`src/rtl/demux_route_sequencer.sv`:
```
// demux_route_sequencer
// Upstream feeder for a 1-to-16 demultiplexer stage. Routing requests
// (bit, destination) are accepted over valid/ready into a small FIFO and
// replayed onto the demux data/selector pins. Each route is held for HOLD
// cycles, and a guard cycle follows it so the selector never moves while
// the demux data input is high.
//
// Optional feature: define DEMUX_ROUTE_SEQUENCER_STATS_EN to add the
// sent_count[7:0] output, which counts completed routes and wraps at 255.
//
// Ports:
//   clk, rst          clock, synchronous active-high reset
//   req_valid/ready   request handshake (ready is combinational on rst)
//   req_bit/req_dest  data bit and destination index of the request
//   dmx_in            demux data input
//   dmx_selector      demux selector
//   dmx_strobe        high while a route is being driven
//   busy              sequencer active or requests buffered
//   fifo_count        current FIFO occupancy
//   sent_count        completed routes (stats build only)
module demux_route_sequencer #(
  parameter int unsigned DEPTH = 4,
  parameter int unsigned HOLD  = 2,
  parameter int unsigned SEL_W = 4
) (
  input  logic                       clk,
  input  logic                       rst,
  input  logic                       req_valid,
  output logic                       req_ready,
  input  logic                       req_bit,
  input  logic [SEL_W-1:0]           req_dest,
  output logic                       dmx_in,
  output logic [SEL_W-1:0]           dmx_selector,
  output logic                       dmx_strobe,
  output logic                       busy,
  output logic [$clog2(DEPTH):0]     fifo_count
`ifdef DEMUX_ROUTE_SEQUENCER_STATS_EN
  ,
  output logic [7:0]                 sent_count
`endif
);

  localparam int unsigned PTR_W  = $clog2(DEPTH);
  localparam int unsigned CNT_W  = PTR_W + 1;
  localparam int unsigned ENT_W  = SEL_W + 1;
  localparam int unsigned HCNT_W = (HOLD > 1) ? $clog2(HOLD) : 1;

  typedef enum logic [1:0] {
    IDLE  = 2'd0,
    DRIVE = 2'd1,
    GAP   = 2'd2
  } state_t;

  // FIFO storage: entry = {bit, dest}
  logic [ENT_W-1:0] mem [DEPTH];
  logic [PTR_W-1:0] wr_ptr;
  logic [PTR_W-1:0] rd_ptr;
  logic [ENT_W-1:0] head;

  logic push;
  logic pop;

  state_t              state;
  state_t              state_nxt;
  logic [HCNT_W-1:0]   hold_cnt;
  logic [HCNT_W-1:0]   hold_nxt;
  logic                in_nxt;
  logic [SEL_W-1:0]    sel_nxt;
  logic                strobe_nxt;
  logic                busy_nxt;
  logic [CNT_W-1:0]    count_nxt;
  logic                route_done;

  // Ready depends only on registered occupancy; a full FIFO refuses a push
  // even when a pop happens on the same edge.
  assign req_ready = !rst && (fifo_count != CNT_W'(DEPTH));
  assign push      = req_valid && req_ready;
  assign head      = mem[rd_ptr];

  // FIFO data array (pointers flushed by reset, contents need no reset)
  always_ff @(posedge clk) begin
    if (push) begin
      mem[wr_ptr] <= {req_bit, req_dest};
    end
  end

  // State register plus registered outputs and FIFO bookkeeping
  always_ff @(posedge clk) begin
    if (rst) begin
      state        <= IDLE;
      hold_cnt     <= '0;
      dmx_in       <= 1'b0;
      dmx_selector <= '0;
      dmx_strobe   <= 1'b0;
      busy         <= 1'b0;
      fifo_count   <= '0;
      wr_ptr       <= '0;
      rd_ptr       <= '0;
    end else begin
      state        <= state_nxt;
      hold_cnt     <= hold_nxt;
      dmx_in       <= in_nxt;
      dmx_selector <= sel_nxt;
      dmx_strobe   <= strobe_nxt;
      busy         <= busy_nxt;
      fifo_count   <= count_nxt;
      if (push) wr_ptr <= wr_ptr + PTR_W'(1);
      if (pop)  rd_ptr <= rd_ptr + PTR_W'(1);
    end
  end

  // Next-state logic and pop decision
  always_comb begin
    state_nxt  = state;
    pop        = 1'b0;
    route_done = 1'b0;
    case (state)
      IDLE, GAP: begin
        if (fifo_count != '0) begin
          pop       = 1'b1;
          state_nxt = DRIVE;
        end else begin
          state_nxt = IDLE;
        end
      end
      DRIVE: begin
        if (hold_cnt == '0) begin
          route_done = 1'b1;
          state_nxt  = GAP;
        end
      end
      default: state_nxt = IDLE;
    endcase
  end

  // Next values of the registered outputs
  always_comb begin
    in_nxt     = 1'b0;
    sel_nxt    = dmx_selector;
    strobe_nxt = 1'b0;
    hold_nxt   = hold_cnt;
    if (pop) begin
      // Selector only moves here; dmx_in is 0 in IDLE and GAP.
      in_nxt     = head[ENT_W-1];
      sel_nxt    = head[SEL_W-1:0];
      strobe_nxt = 1'b1;
      hold_nxt   = HCNT_W'(HOLD - 1);
    end else if (state == DRIVE && !route_done) begin
      in_nxt     = dmx_in;
      strobe_nxt = 1'b1;
      hold_nxt   = hold_cnt - HCNT_W'(1);
    end

    case ({push, pop})
      2'b10:   count_nxt = fifo_count + CNT_W'(1);
      2'b01:   count_nxt = fifo_count - CNT_W'(1);
      default: count_nxt = fifo_count;
    endcase

    busy_nxt = (state_nxt != IDLE) || (count_nxt != '0);
  end

`ifdef DEMUX_ROUTE_SEQUENCER_STATS_EN
  // Completed-route counter; a route cut short by reset never reaches GAP.
  always_ff @(posedge clk) begin
    if (rst) begin
      sent_count <= 8'd0;
    end else if (route_done) begin
      sent_count <= sent_count + 8'd1;
    end
  end
`endif

endmodule

```
`config.mk`:
```
export PLATFORM = ihp-sg13g2
export DESIGN_NAME = demux_route_sequencer
export DESIGN_NICKNAME = d
export VERILOG_FILES = /design/src/rtl/demux_route_sequencer.sv
export SDC_FILE = /design/constraint.sdc
export NUM_CORES = 1
export LEC_CHECK = 0
export ABC_AREA = 0
export BUFFER_PORTS_ARGS = -buffer_cell sg13g2_buf_2
export CAP_MARGIN = 10
export CORE_MARGIN = 20
export CORE_UTILIZATION = 57
export CTS_CLUSTER_DIAMETER = 60
export DETAILED_ROUTE_END_ITERATION = 16
export PLACE_DENSITY = 0.8
export SYNTH_ARGS = -nofsm -noshare
export SYNTH_HDL_FRONTEND = slang
export SYNTH_SLANG_ARGS = --single-unit
```
`constraint.sdc`:
```
create_clock -name clk -period 1.5 [get_ports clk]
set_clock_uncertainty 0.1 [all_clocks]
set_input_delay 0 -clock clk [delete_from_list [all_inputs] [get_ports clk]]
set_output_delay 0 -clock clk [all_outputs]
set_load 0.03 [all_outputs]
```
`ihp-sg13g2_excerpts/config.mk`:
```
# Some lines of ihp-sg13g2/config.mk
# A value set with ?= is a default, which the design's own settings replace.
export DONT_USE_CELLS += \
sg13g2_lgcp_1 \
sg13g2_sighold \
sg13g2_slgcp_1 \
sg13g2_dfrbp_2
export IO_PLACER_V ?= Metal2
export IO_PLACER_H ?= Metal3
export MIN_ROUTING_LAYER    ?= Metal2
export MAX_ROUTING_LAYER    ?= Metal5
```
`ihp-sg13g2_excerpts/tech.lef`:
```
# Some lines of ihp-sg13g2/lef/sg13g2_tech.lef
LAYER Metal2
  TYPE ROUTING ;
  DIRECTION VERTICAL ;
  PITCH 0.48 ;
  WIDTH 0.20 ;
END Metal2
LAYER Metal3
  TYPE ROUTING ;
  DIRECTION HORIZONTAL ;
  PITCH 0.42 ;
  WIDTH 0.20 ;
END Metal3
LAYER Metal4
  TYPE ROUTING ;
  DIRECTION VERTICAL ;
  PITCH 0.48 ;
  WIDTH 0.20 ;
END Metal4
LAYER Metal5
  TYPE ROUTING ;
  DIRECTION HORIZONTAL ;
  PITCH 0.42 ;
  WIDTH 0.20 ;
END Metal5
# Some lines of ihp-sg13g2/lef/sg13g2_stdcell.lef
SITE CoreSite
  CLASS CORE ;
  SIZE 0.48 BY 3.78 ;
END CoreSite
```
`ihp-sg13g2_excerpts/setRC.tcl`:
```
# Some lines of ihp-sg13g2/setRC.tcl
# kohm/um and pF/um, for estimates until the routed wires are extracted.
set_layer_rc -layer Metal2 -resistance 2.53519E-03 -capacitance 1.69121E-04
set_layer_rc -layer Metal3 -resistance 1.54329E-03 -capacitance 1.82832E-04
set_layer_rc -layer Metal4 -resistance 6.31424E-04 -capacitance 1.66454E-04
set_layer_rc -layer Metal5 -resistance 6.84051E-04 -capacitance 8.57431E-05
set_wire_rc -signal -resistance 2.07259E-03 -capacitance 1.73072E-04
set_wire_rc -clock -resistance 2.48603E-03 -capacitance 1.44812E-04
```
`ihp-sg13g2_excerpts/cells.lib`:
```
/* Parts of the Liberty data used for synthesis and timing (excerpt, values as in the source). It
   holds, for a selection of cell families, the type with the most total area after synthesis of the
   first run. It also covers part of the worst setup path after synthesis of the first run. Some of
   that path's arcs have their delay table, in full. Where several tables fit an arc's edges, the
   slowest sets its delay; tables that set no delay on this path are left out. Further tables are
   examples, with their first few index points only. Everything else is left out. */
/* ihp-sg13g2/lib/sg13g2_stdcell_typ_1p20V_25C.lib */
library (sg13g2_stdcell_typ_1p20V_25C) {
  delay_model : table_lookup;
  capacitive_load_unit (1,pf);
  leakage_power_unit : "1pW";
  time_unit : "1ns";
  voltage_unit : "1V";
  nom_temperature : 25;
  nom_voltage : 1.2;
  operating_conditions (sg13g2_stdcell_typ_1p20V_25C) {
    process : 1;
    temperature : 25;
    voltage : 1.2;
  }
  power_lut_template (POWER_7x7ds1) {
    variable_1 : input_transition_time;
    variable_2 : total_output_net_capacitance;
  }
  lu_table_template (TIMING_DELAY_7x7ds1) {
    variable_1 : input_net_transition;
    variable_2 : total_output_net_capacitance;
  }
  power_lut_template (passive_POWER_7x1ds1) {
    variable_1 : input_transition_time;
  }
  cell (sg13g2_a21oi_1) {
    area : 9.072;
    cell_leakage_power : 114.477;
    pin (Y) {
      direction : "output";
      function : "!((A1*A2)+B1)";
    }
    pin (A1) {
      direction : "input";
      capacitance : 0.00301392;
    }
    pin (A2) {
      direction : "input";
      capacitance : 0.00304949;
    }
    pin (B1) {
      direction : "input";
      capacitance : 0.00287829;
    }
  }
  cell (sg13g2_dfrbpq_1) {
    area : 48.9888;
    cell_leakage_power : 510.516;
    pin (Q) {
      direction : "output";
      function : "IQ";
    }
    pin (CLK) {
      direction : "input";
      capacitance : 0.00276968;
      internal_power () {
        rise_power (passive_POWER_7x1ds1) {
          index_1 ("0.0186, 0.0966, 0.174");
          values ( \
            "0.0110468, 0.0106605, 0.0106869" \
          );
        }
      }
    }
    pin (D) {
      direction : "input";
      capacitance : 0.00141962;
    }
    pin (RESET_B) {
      direction : "input";
      capacitance : 0.00508666;
    }
    ff (IQ,IQN) {
      clear : "RESET_B'";
      clocked_on : "CLK";
      next_state : "D";
    }
  }
  cell (sg13g2_mux2_1) {
    area : 18.144;
    cell_leakage_power : 246.339;
    pin (X) {
      direction : "output";
      function : "(!S*A0)+(S*A1)";
      timing () {
        related_pin : "S";
        timing_sense : negative_unate;
        timing_type : combinational;
        when : "(A0 * !A1)";
        cell_fall (TIMING_DELAY_7x7ds1) {
          index_1 ("0.0186, 0.0966, 0.174, 0.3294, 0.6408, 1.263, 2.5074");
          index_2 ("0.001, 0.0234, 0.039, 0.0648, 0.108, 0.18, 0.3");
          values ( \
            "0.138607, 0.204684, 0.240811, 0.299048, 0.395457, 0.555442, 0.821987", \
            "0.171992, 0.237997, 0.274246, 0.332492, 0.428918, 0.58914, 0.855724", \
            "0.193266, 0.259153, 0.295551, 0.353757, 0.450214, 0.610351, 0.876965", \
            "0.223782, 0.289763, 0.326061, 0.384371, 0.480781, 0.640974, 0.90745", \
            "0.268417, 0.334422, 0.370815, 0.429111, 0.525507, 0.685743, 0.952196", \
            "0.330238, 0.396961, 0.433315, 0.491585, 0.588106, 0.748273, 1.01484", \
            "0.412935, 0.481315, 0.517845, 0.576458, 0.672935, 0.833431, 1.0999" \
          );
        }
      }
      internal_power () {
        related_pin : "S";
        rise_power (POWER_7x7ds1) {
          index_1 ("0.0186, 0.0966, 0.174");
          index_2 ("0.001, 0.0234, 0.039");
          values ( \
            "0.00907677, 0.00945737, 0.00948487", \
            "0.00898543, 0.00934673, 0.00940513", \
            "0.00895423, 0.00924473, 0.00930633" \
          );
        }
      }
    }
    pin (A0) {
      direction : "input";
      capacitance : 0.00278055;
    }
    pin (A1) {
      direction : "input";
      capacitance : 0.00288461;
    }
    pin (S) {
      direction : "input";
      capacitance : 0.00505031;
    }
  }
  cell (sg13g2_or2_1) {
    area : 9.072;
    pin (X) {
      direction : "output";
      function : "(A+B)";
      timing () {
        related_pin : "B";
        timing_sense : positive_unate;
        timing_type : combinational;
        cell_rise (TIMING_DELAY_7x7ds1) {
          index_1 ("0.0186, 0.0966, 0.174, 0.3294, 0.6408, 1.263, 2.5074");
          index_2 ("0.001, 0.0234, 0.039, 0.0648, 0.108, 0.18, 0.3");
          values ( \
            "0.0521907, 0.117816, 0.161141, 0.232647, 0.352077, 0.551049, 0.882594", \
            "0.0863646, 0.152687, 0.196159, 0.267878, 0.387377, 0.586647, 0.917926", \
            "0.107793, 0.174958, 0.218268, 0.289655, 0.40913, 0.608383, 0.940146", \
            "0.137422, 0.208057, 0.251153, 0.322367, 0.44155, 0.640166, 0.97187", \
            "0.17784, 0.256269, 0.299015, 0.369789, 0.488455, 0.687615, 1.01918", \
            "0.228646, 0.320902, 0.363674, 0.434384, 0.553135, 0.751489, 1.08225", \
            "0.29044, 0.405485, 0.452266, 0.524548, 0.644337, 0.84397, 1.17449" \
          );
        }
      }
    }
    pin (A) {
      direction : "input";
      capacitance : 0.00246875;
    }
    pin (B) {
      direction : "input";
      capacitance : 0.00229712;
    }
  }
}
```
== Cells and area after synthesis of the first run, for the excerpt's cell types ==
{| class="wikitable"
|+ Instances and area
! cell type !! number !! area (µm²)
|-
| dfrbpq_1 || 38 || 1861.6
|-
| mux2_1 || 20 || 362.9
|-
| a21oi_1 || 14 || 127.0
|-
| or2_1 || 2 || 18.1
|-
| other types (22) || 77 || 880.0
|-
| total || 151 || 3249.6
|}

== Worst setup path after synthesis of the first run, arc by arc ==
OpenSTA, ideal clock, no wires.

* Kind: reg2reg
* Launch clock arrival: 0.0000 ns

{| class="wikitable"
|+ Arc by arc
! cell type !! pins !! edge in and out !! input slew (ns) !! fanout !! load (pF) !! cell delay (ns)
|-
| dfrbpq_1 || CLK to Q || rise to rise || 0.0000 || 4 || 0.0447 || 0.2717
|-
| buf_8 || A to X || rise to rise || 0.1885 || 10 || 0.0282 || 0.1328
|-
| or2_1 || B to X || rise to rise || 0.0353 || 2 || 0.0066 || 0.0760
|-
| o21ai_1 || A2 to Y || rise to fall || 0.0438 || 2 || 0.0107 || 0.0893
|-
| nor4_2 || D to Y || fall to rise || 0.0851 || 5 || 0.0255 || 0.2320
|-
| mux2_1 || S to X || rise to fall || 0.2733 || 1 || 0.0014 || 0.2140
|}

* Arrival time: 1.0158 ns
* Data required time: 1.2784 ns
* Slack: 0.2625 ns

==> flow_summary_export.csv, run 1 <==
group,metric,value,unit
power_and_ir_drop,p_comb_share,12.5,%
floorplanning,die_x,116,um
grt,grt_pass1_vias,1341,
place,io_buffers,18,
setup_path,cp.required,1.48,ns
setup_path,crit_arrival,1.23,ns
logic_synthesis,yosysUniqueCellTypes,26,
power_and_ir_drop,clockPowerShare,18.3,%
logic_synthesis,yosysMostFrequentCell,"dfrbpq_1",
setup_path,path_cells,"buf_1 > nor3_1 > nor2_1 > nand3b_1 > a21oi_1",
cts,cts_sinks,38,
timing,tightest_slew,0.347,ns
drt,drt_iter0_drc,60,
power_and_ir_drop,switching_power,0.439,mW
floorplanning,num_io_pins,19,
logic_synthesis,ys.flop_type,"dfrbpq_1",
drt,firstDrtPassIters,4,
logic_synthesis,synth_area_leaders,"dfrbpq_1 57%, mux2_1 11%, mux4_1 5.9%",
floorplanning,dieHeight,116,um
min_path,min-delay-path-class,"flop to flop",
timing,max_slew_margin,86.2,%
logic_synthesis,avgSynthCellArea,21.5,um^2
logic_synthesis,ys_seq_area_share,57.3,%
floorplanning,nWellTaps,0,
place,place_hpwl,3.82,mm
timing,slew_violations,0,
cells_and_area,area_delta_synth_final,19.9,%
grt,overflow,0,
setup_path,path_class,"flop to flop",
logic_synthesis,synth_top_area_share,57.3,%
floorplanning,floorplan.initialDensity,60.4,%
drt,routedWlPerCell,22.9,um
place,place_congestion,0.498,
cts,clock_latency,0.22,ns
grt,antenna_found_initial,0,
place,placed_cell_area,0.00364,mm^2
drt,via_count,1282,
power_and_ir_drop,power.leakage,113,nW
cts,cts.reportedPaths.clkPinSlew,0.04,ns
cts,cts_buffers,9,
drt,ant_nets,0,
cells_and_area,fin_area,0.00390,mm^2
grt,grtUsageTotal,5.64,%
floorplanning,fp.coreArea,0.00538,mm^2
drt,vias_per_cell,5.77,
cts,clock-root-buffer,"buf_4",
timing,fin_crit,1.25,ns
power_and_ir_drop,p_int,2.04,mW
setup_path,slowest_delay,0.26,ns
power_and_ir_drop,seqPwrFrac,69.2,%
cts,clock_path_buffers,2,
cells_and_area,diodes,0,
logic_synthesis,synth_top_area_cell,"dfrbpq_1",
power_and_ir_drop,p_sw_share,17.7,%
timing,clock.fmax,799,MHz
place,place_ws,0.276,ns
logic_synthesis,synthTopCellsByCount,"38 x dfrbpq_1, 20 x mux2_1, 14 x a21oi_1",
floorplanning,design.die.area,0.0133,mm^2
setup_path,startpoint_type,"flop",
cells_and_area,nets,230,
logic_synthesis,ys_warn_count,1,
grt,grt_pass1_wl,8.37,mm
cts,post_cts_resized,0,
timing,timing.final.crit_share,83.5,%
cts,post_cts.repair.setup_buffers,0,
logic_synthesis,syn_area,0.00325,mm^2
drt,wl,5.08,mm
cts,h-tree-depth,3,
timing,finalSetupViolCount,0,
setup_path,end_kind,"flop",
setup_path,crit_slowest_cell,"nor2_1",
logic_synthesis,netlist_instances,151,
timing,hold_violations,0,
power_and_ir_drop,powerDensity,636,mW/mm^2
timing,setup_tns,0,ns
flow_run,drv_cap,0,
cts,cts_tree,"built",
floorplanning,row_count,19,
logic_synthesis,ys_ff_latch,38,
drt,route.detailed.drc,0,
outcome,status,"finished, final reports clean",
cts,cts_hold_buf,7,
timing,drv_fanout,0,
timing,setup_slack,0.248,ns
timing,grt_setup_unrepaired,"false",
grt,grt_max_degree,9,
power_and_ir_drop,ir_worst_vdd,3.14,mV
setup_path,path_max_fanout,8,
cells_and_area,fill_cells,241,
cells_and_area,drive_above_1_share,13.5,%
==> registers in the layout (all words and copies together) (netlist names), named ones only <==
name,count
busy,1
dmx_in,1
dmx_selector,4
dmx_strobe,1
fifo_count,3
hold_cnt,1
mem,20
rd_ptr,2
state,1
wr_ptr,2
==> logic make-up after synthesis <==
group,after synthesis,share of synthesized area [%]
simple gates,45,13.1
buf+inv,16,3.96
mux,25,17.0
xor+xnor,2,0.893
flops,38,57.3
other cells,1,0.223
compound gates,24,7.48
==> placed cells by master, fill, tap and decap left out <==
| master | instances |
|---|---|
| nor2b_1 | 1 |
| or3_2 | 1 |
| and3_1 | 1 |
| buf_4 | 9 |
| xnor2_1 | 2 |
| mux2_1 | 20 |
| a21o_1 | 4 |
| nor3_1 | 4 |
| nand3b_1 | 2 |
| inv_1 | 9 |
| nand3_1 | 5 |
| or3_1 | 1 |
| or2_1 | 2 |
| o21ai_1 | 4 |
| buf_1 | 7 |
| and4_1 | 2 |
| tiehi | 38 |
| buf_2 | 18 |
| mux4_1 | 5 |
| nor2_1 | 8 |
| nand2b_1 | 3 |
| dfrbpq_1 | 38 |
| nor4_2 | 2 |
| nand2_1 | 13 |
| dlygate4sd3_1 | 7 |
| a21oi_1 | 14 |
| a221oi_1 | 2 |
==> through the flow <==
step / hold slack [ns] / util, % / instances / total power, mW
2_1_floorplan: 0.0292 / - / 188 / 1.95
3_3_place_gp: 0.0792 / 67.7 / 204 / 2.02
3_5_place_dp: 0.0819 / 67.7 / 204 / 2.03
4_1_cts: 0.199 / 72.5 / 222 / 2.49
5_1_grt: 0.213 / 72.5 / 222 / 2.57
6_report: 0.194 / 72.5 / 222 / 2.48
==> routing by layer <==
| metal | share of wire (%) | global-route usage [%] | vias to the layer above | wire length (um) |
|---|---|---|---|---|
| Metal1 | - | - | 671 | - |
| Metal2 | 53 | 14.7 | 573 | 2700 |
| Metal3 | 44 | 8.66 | 36 | 2210 |
| Metal5 | 0.039 | 0 | - | 2 |
| Metal4 | 3.2 | 0 | 2 | 165 |
==> power by group through the flow <==
stage / clock network (mW) / registers (mW) / logic [mW]
floorplan: 0 / 1.72 / 0.233
global placement: 0 / 1.73 / 0.290
detailed placement: 0 / 1.73 / 0.297
CTS: 0.463 / 1.72 / 0.310
global route: 0.503 / 1.73 / 0.340
finish: 0.453 / 1.71 / 0.310
==> final cells by class <==
type	instances	area, um^2	share of cell area (%)
clock buffers	9	131	3.35
clock inverters	2	10.9	0.279
inverters	7	38.1	0.978
multi-input cells	96	1250	32.1
flip-flops and latches	38	1860	47.8
tie cells	38	276	7.08
repair buffers	32	328	8.43
==> critical path, delay by kind of cell (launching register included) <==
family | cells | cell delay (ns)
AO/OA/AOI/OAI | 1 | 0.14
AND/OR/NAND/NOR | 3 | 0.51
buffers and inverters | 1 | 0.16
flip-flops | 1 | 0.21
==> final timing paths <==
path	from	end	slack (ns)	cells after the start
hold reg to reg	hold_cnt$_SDFFE_PP0P_	state[1]$_SDFF_PP0_	0.19	1
setup reg to reg	fifo_count[1]$_SDFF_PP0_	rd_ptr[1]$_SDFFE_PP0P_	0.25	5
hold / removal	hold_cnt$_SDFFE_PP0P_	state[1]$_SDFF_PP0_	0.19	1
setup / recovery	fifo_count[1]$_SDFF_PP0_	rd_ptr[1]$_SDFFE_PP0P_	0.25	5
(Power assumes the default switching activity.)
==> run 2: changes to the inputs <==
- clock period: 1.5 -> 1.3 ns (I/O delays scaled with it)
==> run 2 against run 1 <==
Count of clock-buffer cells in the layout did not move. Routed wire length fell by 5.5%. Non-clock buffer count rose by 2. Sequential cell count did not move. Hold slack got worse by 0.0021 ns. Critical path depth fell by 1. Highest routed layer is now Metal4.
==> flow_summary_export.csv, run 2 (synthesized netlist as in run 1, its figures left out) <==
group,metric,value,unit
outcome,status,"finished, final reports clean",
power_and_ir_drop,powerDensity,726,mW/mm^2
cells_and_area,top_register,"mem",
min_path,min_to,"state[1]$_SDFF_PP0_",
grt,overflow,0,
setup_path,slowest_delay,0.32,ns
timing,slew_violations,0,
place,place_hpwl,3.67,mm
floorplanning,die_x,116,um
min_path,hold_path.startpoint,"hold_cnt$_SDFFE_PP0P_",
cells_and_area,area_delta_synth_final,20.5,%
setup_path,r2r_cells,4,
setup_path,startpoint_type,"flop",
floorplanning,floorplan.initialDensity,60.4,%
min_path,min-delay-path-class,"flop to flop",
cts,clock-root-buffer,"buf_4",
place,io_buffers,18,
grt,grt_max_degree,9,
setup_path,path_class,"flop to flop",
timing,setup_tns,0,ns
power_and_ir_drop,ir_worst_vdd,5.81,mV
setup_path,r2r_start,"fifo_count[0]$_SDFF_PP0_",
cells_and_area,diodes,0,
cells_and_area,mostFrequentLayoutCells,"38 x dfrbpq_1, 38 x tiehi, 20 x mux2_1",
timing,hold_violations,0,
cts,cts_tree,"built",
drt,firstDrtPassIters,4,
setup_path,rrSetupSlack,0.10,ns
setup_path,crit_family,"simple AND/OR/NAND/NOR gates",
timing,timing.final.crit_share,92.3,%
place,placed_cell_area,0.00366,mm^2
setup_path,end_kind,"flop",
setup_path,crit_arrival,1.20,ns
grt,grt_pass1_vias,1325,
floorplanning,num_io_pins,19,
setup_path,path_max_fanout,6,
min_path,hold_depth,1,
power_and_ir_drop,power.leakage,113,nW
timing,setup_slack,0.100,ns
setup_path,path_cells,"nor2_1 > a21oi_1 > and4_1 > mux2_1",
cts,clock_latency,0.22,ns
floorplanning,dieHeight,116,um
cts,cts_sinks,38,
floorplanning,design.die.area,0.0133,mm^2
setup_path,worst_r2r_endpoint,"mem[3][2]$_DFFE_PP_",
timing,fin_crit,1.20,ns
setup_path,critical_path_buf_inv_count,0,
cells_and_area,fin_util,72.8,%
cells_and_area,fin_area,0.00392,mm^2
grt,grt_pass1_wl,8.07,mm
cts,cts.reportedPaths.clkPinSlew,0.04,ns
floorplanning,row_count,19,
cells_and_area,nets,232,
drt,via_count,1227,
drt,route.detailed.drc,0,
cts,h-tree-depth,3,
drt,ant_nets,0,
timing,finalSetupViolCount,0,
timing,drv_fanout,0,
flow_run,drv_cap,0,
timing,max_slew_margin,89.5,%
place,place_congestion,0.493,
floorplanning,fp.coreArea,0.00538,mm^2
cts,post_cts.repair.setup_buffers,0,
floorplanning,nWellTaps,0,
grt,antenna_found_initial,0,
setup_path,cp.required,1.30,ns
cells_and_area,top_regs,"mem x20, dmx_selector x4, fifo_count x3",
cells_and_area,largest_reg_flops,20,
cells_and_area,drive_above_1_share,13.8,%
drt,drt_iter0_drc,46,
timing,clock.fmax,834,MHz
timing,grt_setup_unrepaired,"false",
drt,vias_per_cell,5.48,
setup_path,crit_slowest_cell,"and4_1",
drt,routedWlPerCell,21.4,um
drt,wl,4.80,mm
drt,routedLengthmetal2,2.59,mm
drt,wl_metal4,80,um
power_and_ir_drop,power,2.84,mW
cts,clock_path_buffers,2,
cts,cts_buffers,9,
drt,wl_metal3,2.13,mm
grt,grtUsageTotal,5.51,%
timing,tightest_slew,0.264,ns
place,place_ws,0.125,ns
[run 2: metrics by stage]
step	instances	hold slack [ns]
floorplan	188	0.0292
detailed placement	206	0.0777
global route	224	0.212
CTS	224	0.191
global placement	206	0.0720
finish	224	0.192
[run 2: worst max path at each step]
stage | slack [ns] | endpoint | startpoint | cells past startpoint
2_1_floorplan | 0.06 | mem[0][0]$_DFFE_PP_ | fifo_count[0]$_SDFF_PP0_ | 5
3_3_place_gp | 0.16 | mem[3][1]$_DFFE_PP_ | fifo_count[0]$_SDFF_PP0_ | 4
3_5_place_dp | 0.13 | mem[3][2]$_DFFE_PP_ | fifo_count[0]$_SDFF_PP0_ | 4
4_1_cts | 0.1 | mem[3][2]$_DFFE_PP_ | fifo_count[0]$_SDFF_PP0_ | 4
5_1_grt | 0.01 | mem[0][2]$_DFFE_PP_ | fifo_count[0]$_SDFF_PP0_ | 5
6_report | 0.10 | mem[3][2]$_DFFE_PP_ | fifo_count[0]$_SDFF_PP0_ | 4
[run 2: power by group]
group	switching (mW)	total [mW]	internal (mW)
Combinational	0.145	0.358	0.213
Sequential	0.0910	1.97	1.88
Clock	0.254	0.511	0.258
Total	0.490	2.84	2.35
[run 2: routing by layer]
metal	track usage (%)	part of all wire, %	vias to the layer above
Metal5	0	0	-
Metal4	0	1.7	0
Metal3	8.32	44	19
Metal2	14.5	54	528
Metal1	-	-	680
[run 2: repair_timing]
item,in CTS,in global routing
endpoints found under the setup margin,0,2
gates resized for setup,0,1
endpoints found under the hold margin,23,0
hold buffers,7,0
[run 2: area by class of cell]
| type | instances | area [um^2] |
|---|---|---|
| repair buffers | 34 | 343 |
| flip-flops and latches | 38 | 1860 |
| multi-input cells | 96 | 1260 |
| clock buffers | 9 | 131 |
| fillers | 239 | 1460 |
| clock inverters | 2 | 10.9 |
| tie cells | 38 | 276 |
| inverters | 7 | 38.1 |
==> run 3: changes to the inputs <==
==> constraint.sdc (replaced) <==
create_clock -name clk -period 1.3 [get_ports clk]
set_clock_uncertainty 0.1 [all_clocks]
set_input_delay 0.065 -clock clk [delete_from_list [all_inputs] [get_ports clk]]
set_output_delay 0.065 -clock clk [all_outputs]
set_load 0.03 [all_outputs]
==> run 3 against run 2 <==
Sequential power hardly changed. Hold slack worse by 0.12 ns. Maximum frequency is 1.7% lower. Routed wire length is 3.4% higher. Count of clock-buffer cells in the layout stayed put. Critical path depth stayed put.
==> flow_summary_export.csv, run 3 (synthesized netlist as in run 1, its figures left out) <==
group,metric,value,unit
cells_and_area,top_regs,"mem x20, dmx_selector x4, fifo_count x3",
cells_and_area,nets,232,
timing,max_slew_margin,89.4,%
setup_path,path_cells,"nor2_1 > a21oi_1 > and4_1 > mux2_1",
setup_path,startpoint_type,"flop",
setup_path,cp.required,1.30,ns
cells_and_area,area_delta_synth_final,20.2,%
grt,grt_pass1_vias,1303,
setup_path,critical_path_buf_inv_count,0,
drt,ant_nets,0,
drt,wl_metal4,73,um
floorplanning,row_count,19,
drt,route.detailed.drc,0,
cells_and_area,diodes,0,
cts,clock-root-buffer,"buf_4",
setup_path,crit_family,"simple AND/OR/NAND/NOR gates",
place,placed_cell_area,0.00366,mm^2
drt,vias_per_cell,5.67,
cells_and_area,fin_area,0.00391,mm^2
timing,finalSetupViolCount,0,
floorplanning,dieHeight,116,um
outcome,status,"finished, final reports clean",
drt,drt_iter0_drc,51,
min_path,min-delay-path-class,"primary input to flop",
setup_path,slowest_delay,0.32,ns
drt,wl,4.97,mm
drt,wl_metal3,2.17,mm
floorplanning,nWellTaps,0,
power_and_ir_drop,p_comb_share,12.6,%
power_and_ir_drop,powerDensity,730,mW/mm^2
grt,grt_pass1_wl,8.09,mm
timing,clock.fmax,819,MHz
cells_and_area,largest_reg_flops,20,
place,io_buffers,18,
power_and_ir_drop,switching_power,0.498,mW
drt,via_count,1270,
power_and_ir_drop,p_sw_share,17.5,%
power_and_ir_drop,p_int,2.35,mW
cts,post_cts.repair.setup_buffers,0,
timing,fin_crit,1.22,ns
cts,clock_latency,0.22,ns
power_and_ir_drop,seqPwrFrac,69.4,%
grt,grt_max_degree,9,
cells_and_area,top_register,"mem",
cts,h-tree-depth,3,
cts,cts.reportedPaths.clkPinSlew,0.04,ns
timing,drv_fanout,0,
setup_path,crit_slowest_cell,"and4_1",
floorplanning,floorplan.initialDensity,60.4,%
grt,antenna_found_initial,0,
flow_run,drv_cap,0,
setup_path,crit_arrival,1.23,ns
floorplanning,design.die.area,0.0133,mm^2
cts,clock_path_buffers,2,
power_and_ir_drop,ir_worst_vdd,5.75,mV
place,place_hpwl,3.79,mm
drt,firstDrtPassIters,4,
setup_path,end_kind,"flop",
cells_and_area,drive_above_1_share,13.8,%
timing,hold_violations,0,
cells_and_area,mostFrequentLayoutCells,"38 x dfrbpq_1, 38 x tiehi, 20 x mux2_1",
grt,grtUsageTotal,5.51,%
power_and_ir_drop,clockPowerShare,18.0,%
timing,tightest_slew,0.267,ns
timing,slew_violations,0,
setup_path,path_max_fanout,6,
power_and_ir_drop,power.leakage,111,nW
grt,overflow,0,
drt,routedWlPerCell,22.2,um
drt,routedLengthmetal2,2.72,mm
cts,cts_sinks,38,
floorplanning,fp.coreArea,0.00538,mm^2
cts,cts_buffers,9,
floorplanning,die_x,116,um
setup_path,path_class,"flop to flop",
floorplanning,num_io_pins,19,
timing,grt_setup_unrepaired,"false",
place,place_congestion,0.493,
timing,timing.final.crit_share,93.9,%
timing,setup_tns,0,ns
cts,cts_tree,"built",
[run 3: cell types whose count changed in the layout (fill, tap and decap cells not counted), sizes merged]
cell | before | now
buf | 36 | 37
dlygate4sd3 | 7 | 6
[run 3: stage by stage]
| stage | hold WS (ns) | power, mW | std cells | util [%] | setup slack [ns] |
|---|---|---|---|---|---|
| 2_1_floorplan | 0.0942 | 2.25 | 188 | - | 0.0625 |
| 3_3_place_gp | 0.138 | 2.33 | 207 | 68.1 | 0.165 |
| 3_5_place_dp | 0.146 | 2.35 | 207 | 68.1 | 0.100 |
| 4_1_cts | 0.0549 | 2.87 | 224 | 72.6 | 0.0902 |
| 5_1_grt | 0.0879 | 2.96 | 224 | 72.6 | 0.0241 |
| 6_report | 0.0706 | 2.85 | 224 | 72.6 | 0.0796 |
[run 3: cell type report]
type                            instances  area (um^2)
Timing Repair Buffer                   34          334
Clock buffer                            9          131
Multi-Input combinational cell         96         1260
Sequential cell                        38         1860
Tie cell                               38          276
Fill cell                             245         1470
Clock inverter                          2         10.9
Inverter                                7         38.1
[run 3: path summary, 6_finish.rpt]
kind / start / end / slack, ns / depth (start not counted)
worst max-delay path: fifo_count[0]$_SDFF_PP0_ / mem[1][3]$_DFFE_PP_ / 0.08 / 4
worst min-delay path: req_valid / wr_ptr[0]$_SDFFE_PP0P_ / 0.07 / 5
worst max register to register: fifo_count[0]$_SDFF_PP0_ / mem[1][3]$_DFFE_PP_ / 0.08 / 4
worst min register to register: hold_cnt$_SDFFE_PP0P_ / state[1]$_SDFF_PP0_ / 0.19 / 1
[run 3: tightest hold or removal path, stage by stage]
cell	delay [ns]
buf_2	0.07
inv_1	0.03
a21oi_1	0.07
xnor2_1	0.09
nor2_1	0.03
[run 3: power groups by stage]
stage	clock (mW)	sequential, mW	combinational (mW)
2_1_floorplan	0	1.98	0.269
3_3_place_gp	0	1.99	0.336
3_5_place_dp	0	2.00	0.348
4_1_cts	0.525	1.98	0.362
5_1_grt	0.572	2.00	0.396
6_report	0.512	1.98	0.360
[run 3: per-layer routing]
| metal | vias up | global-route usage [%] | part of all wire (%) |
|---|---|---|---|
| Metal1 | 680 | - | - |
| Metal2 | 569 | 14.2 | 55 |
| Metal3 | 21 | 8.58 | 44 |
| Metal4 | 0 | 0 | 1.5 |
| Metal5 | - | 0 | 0 |
[run 3: what timing repair did]
| action | CTS | global route |
|---|---|---|
| endpoints found under the setup margin | 0 | 2 |
| resized for setup | 0 | 1 |
| hold buffers | 6 | 0 |
| endpoints found under the hold margin | 21 | 0 |
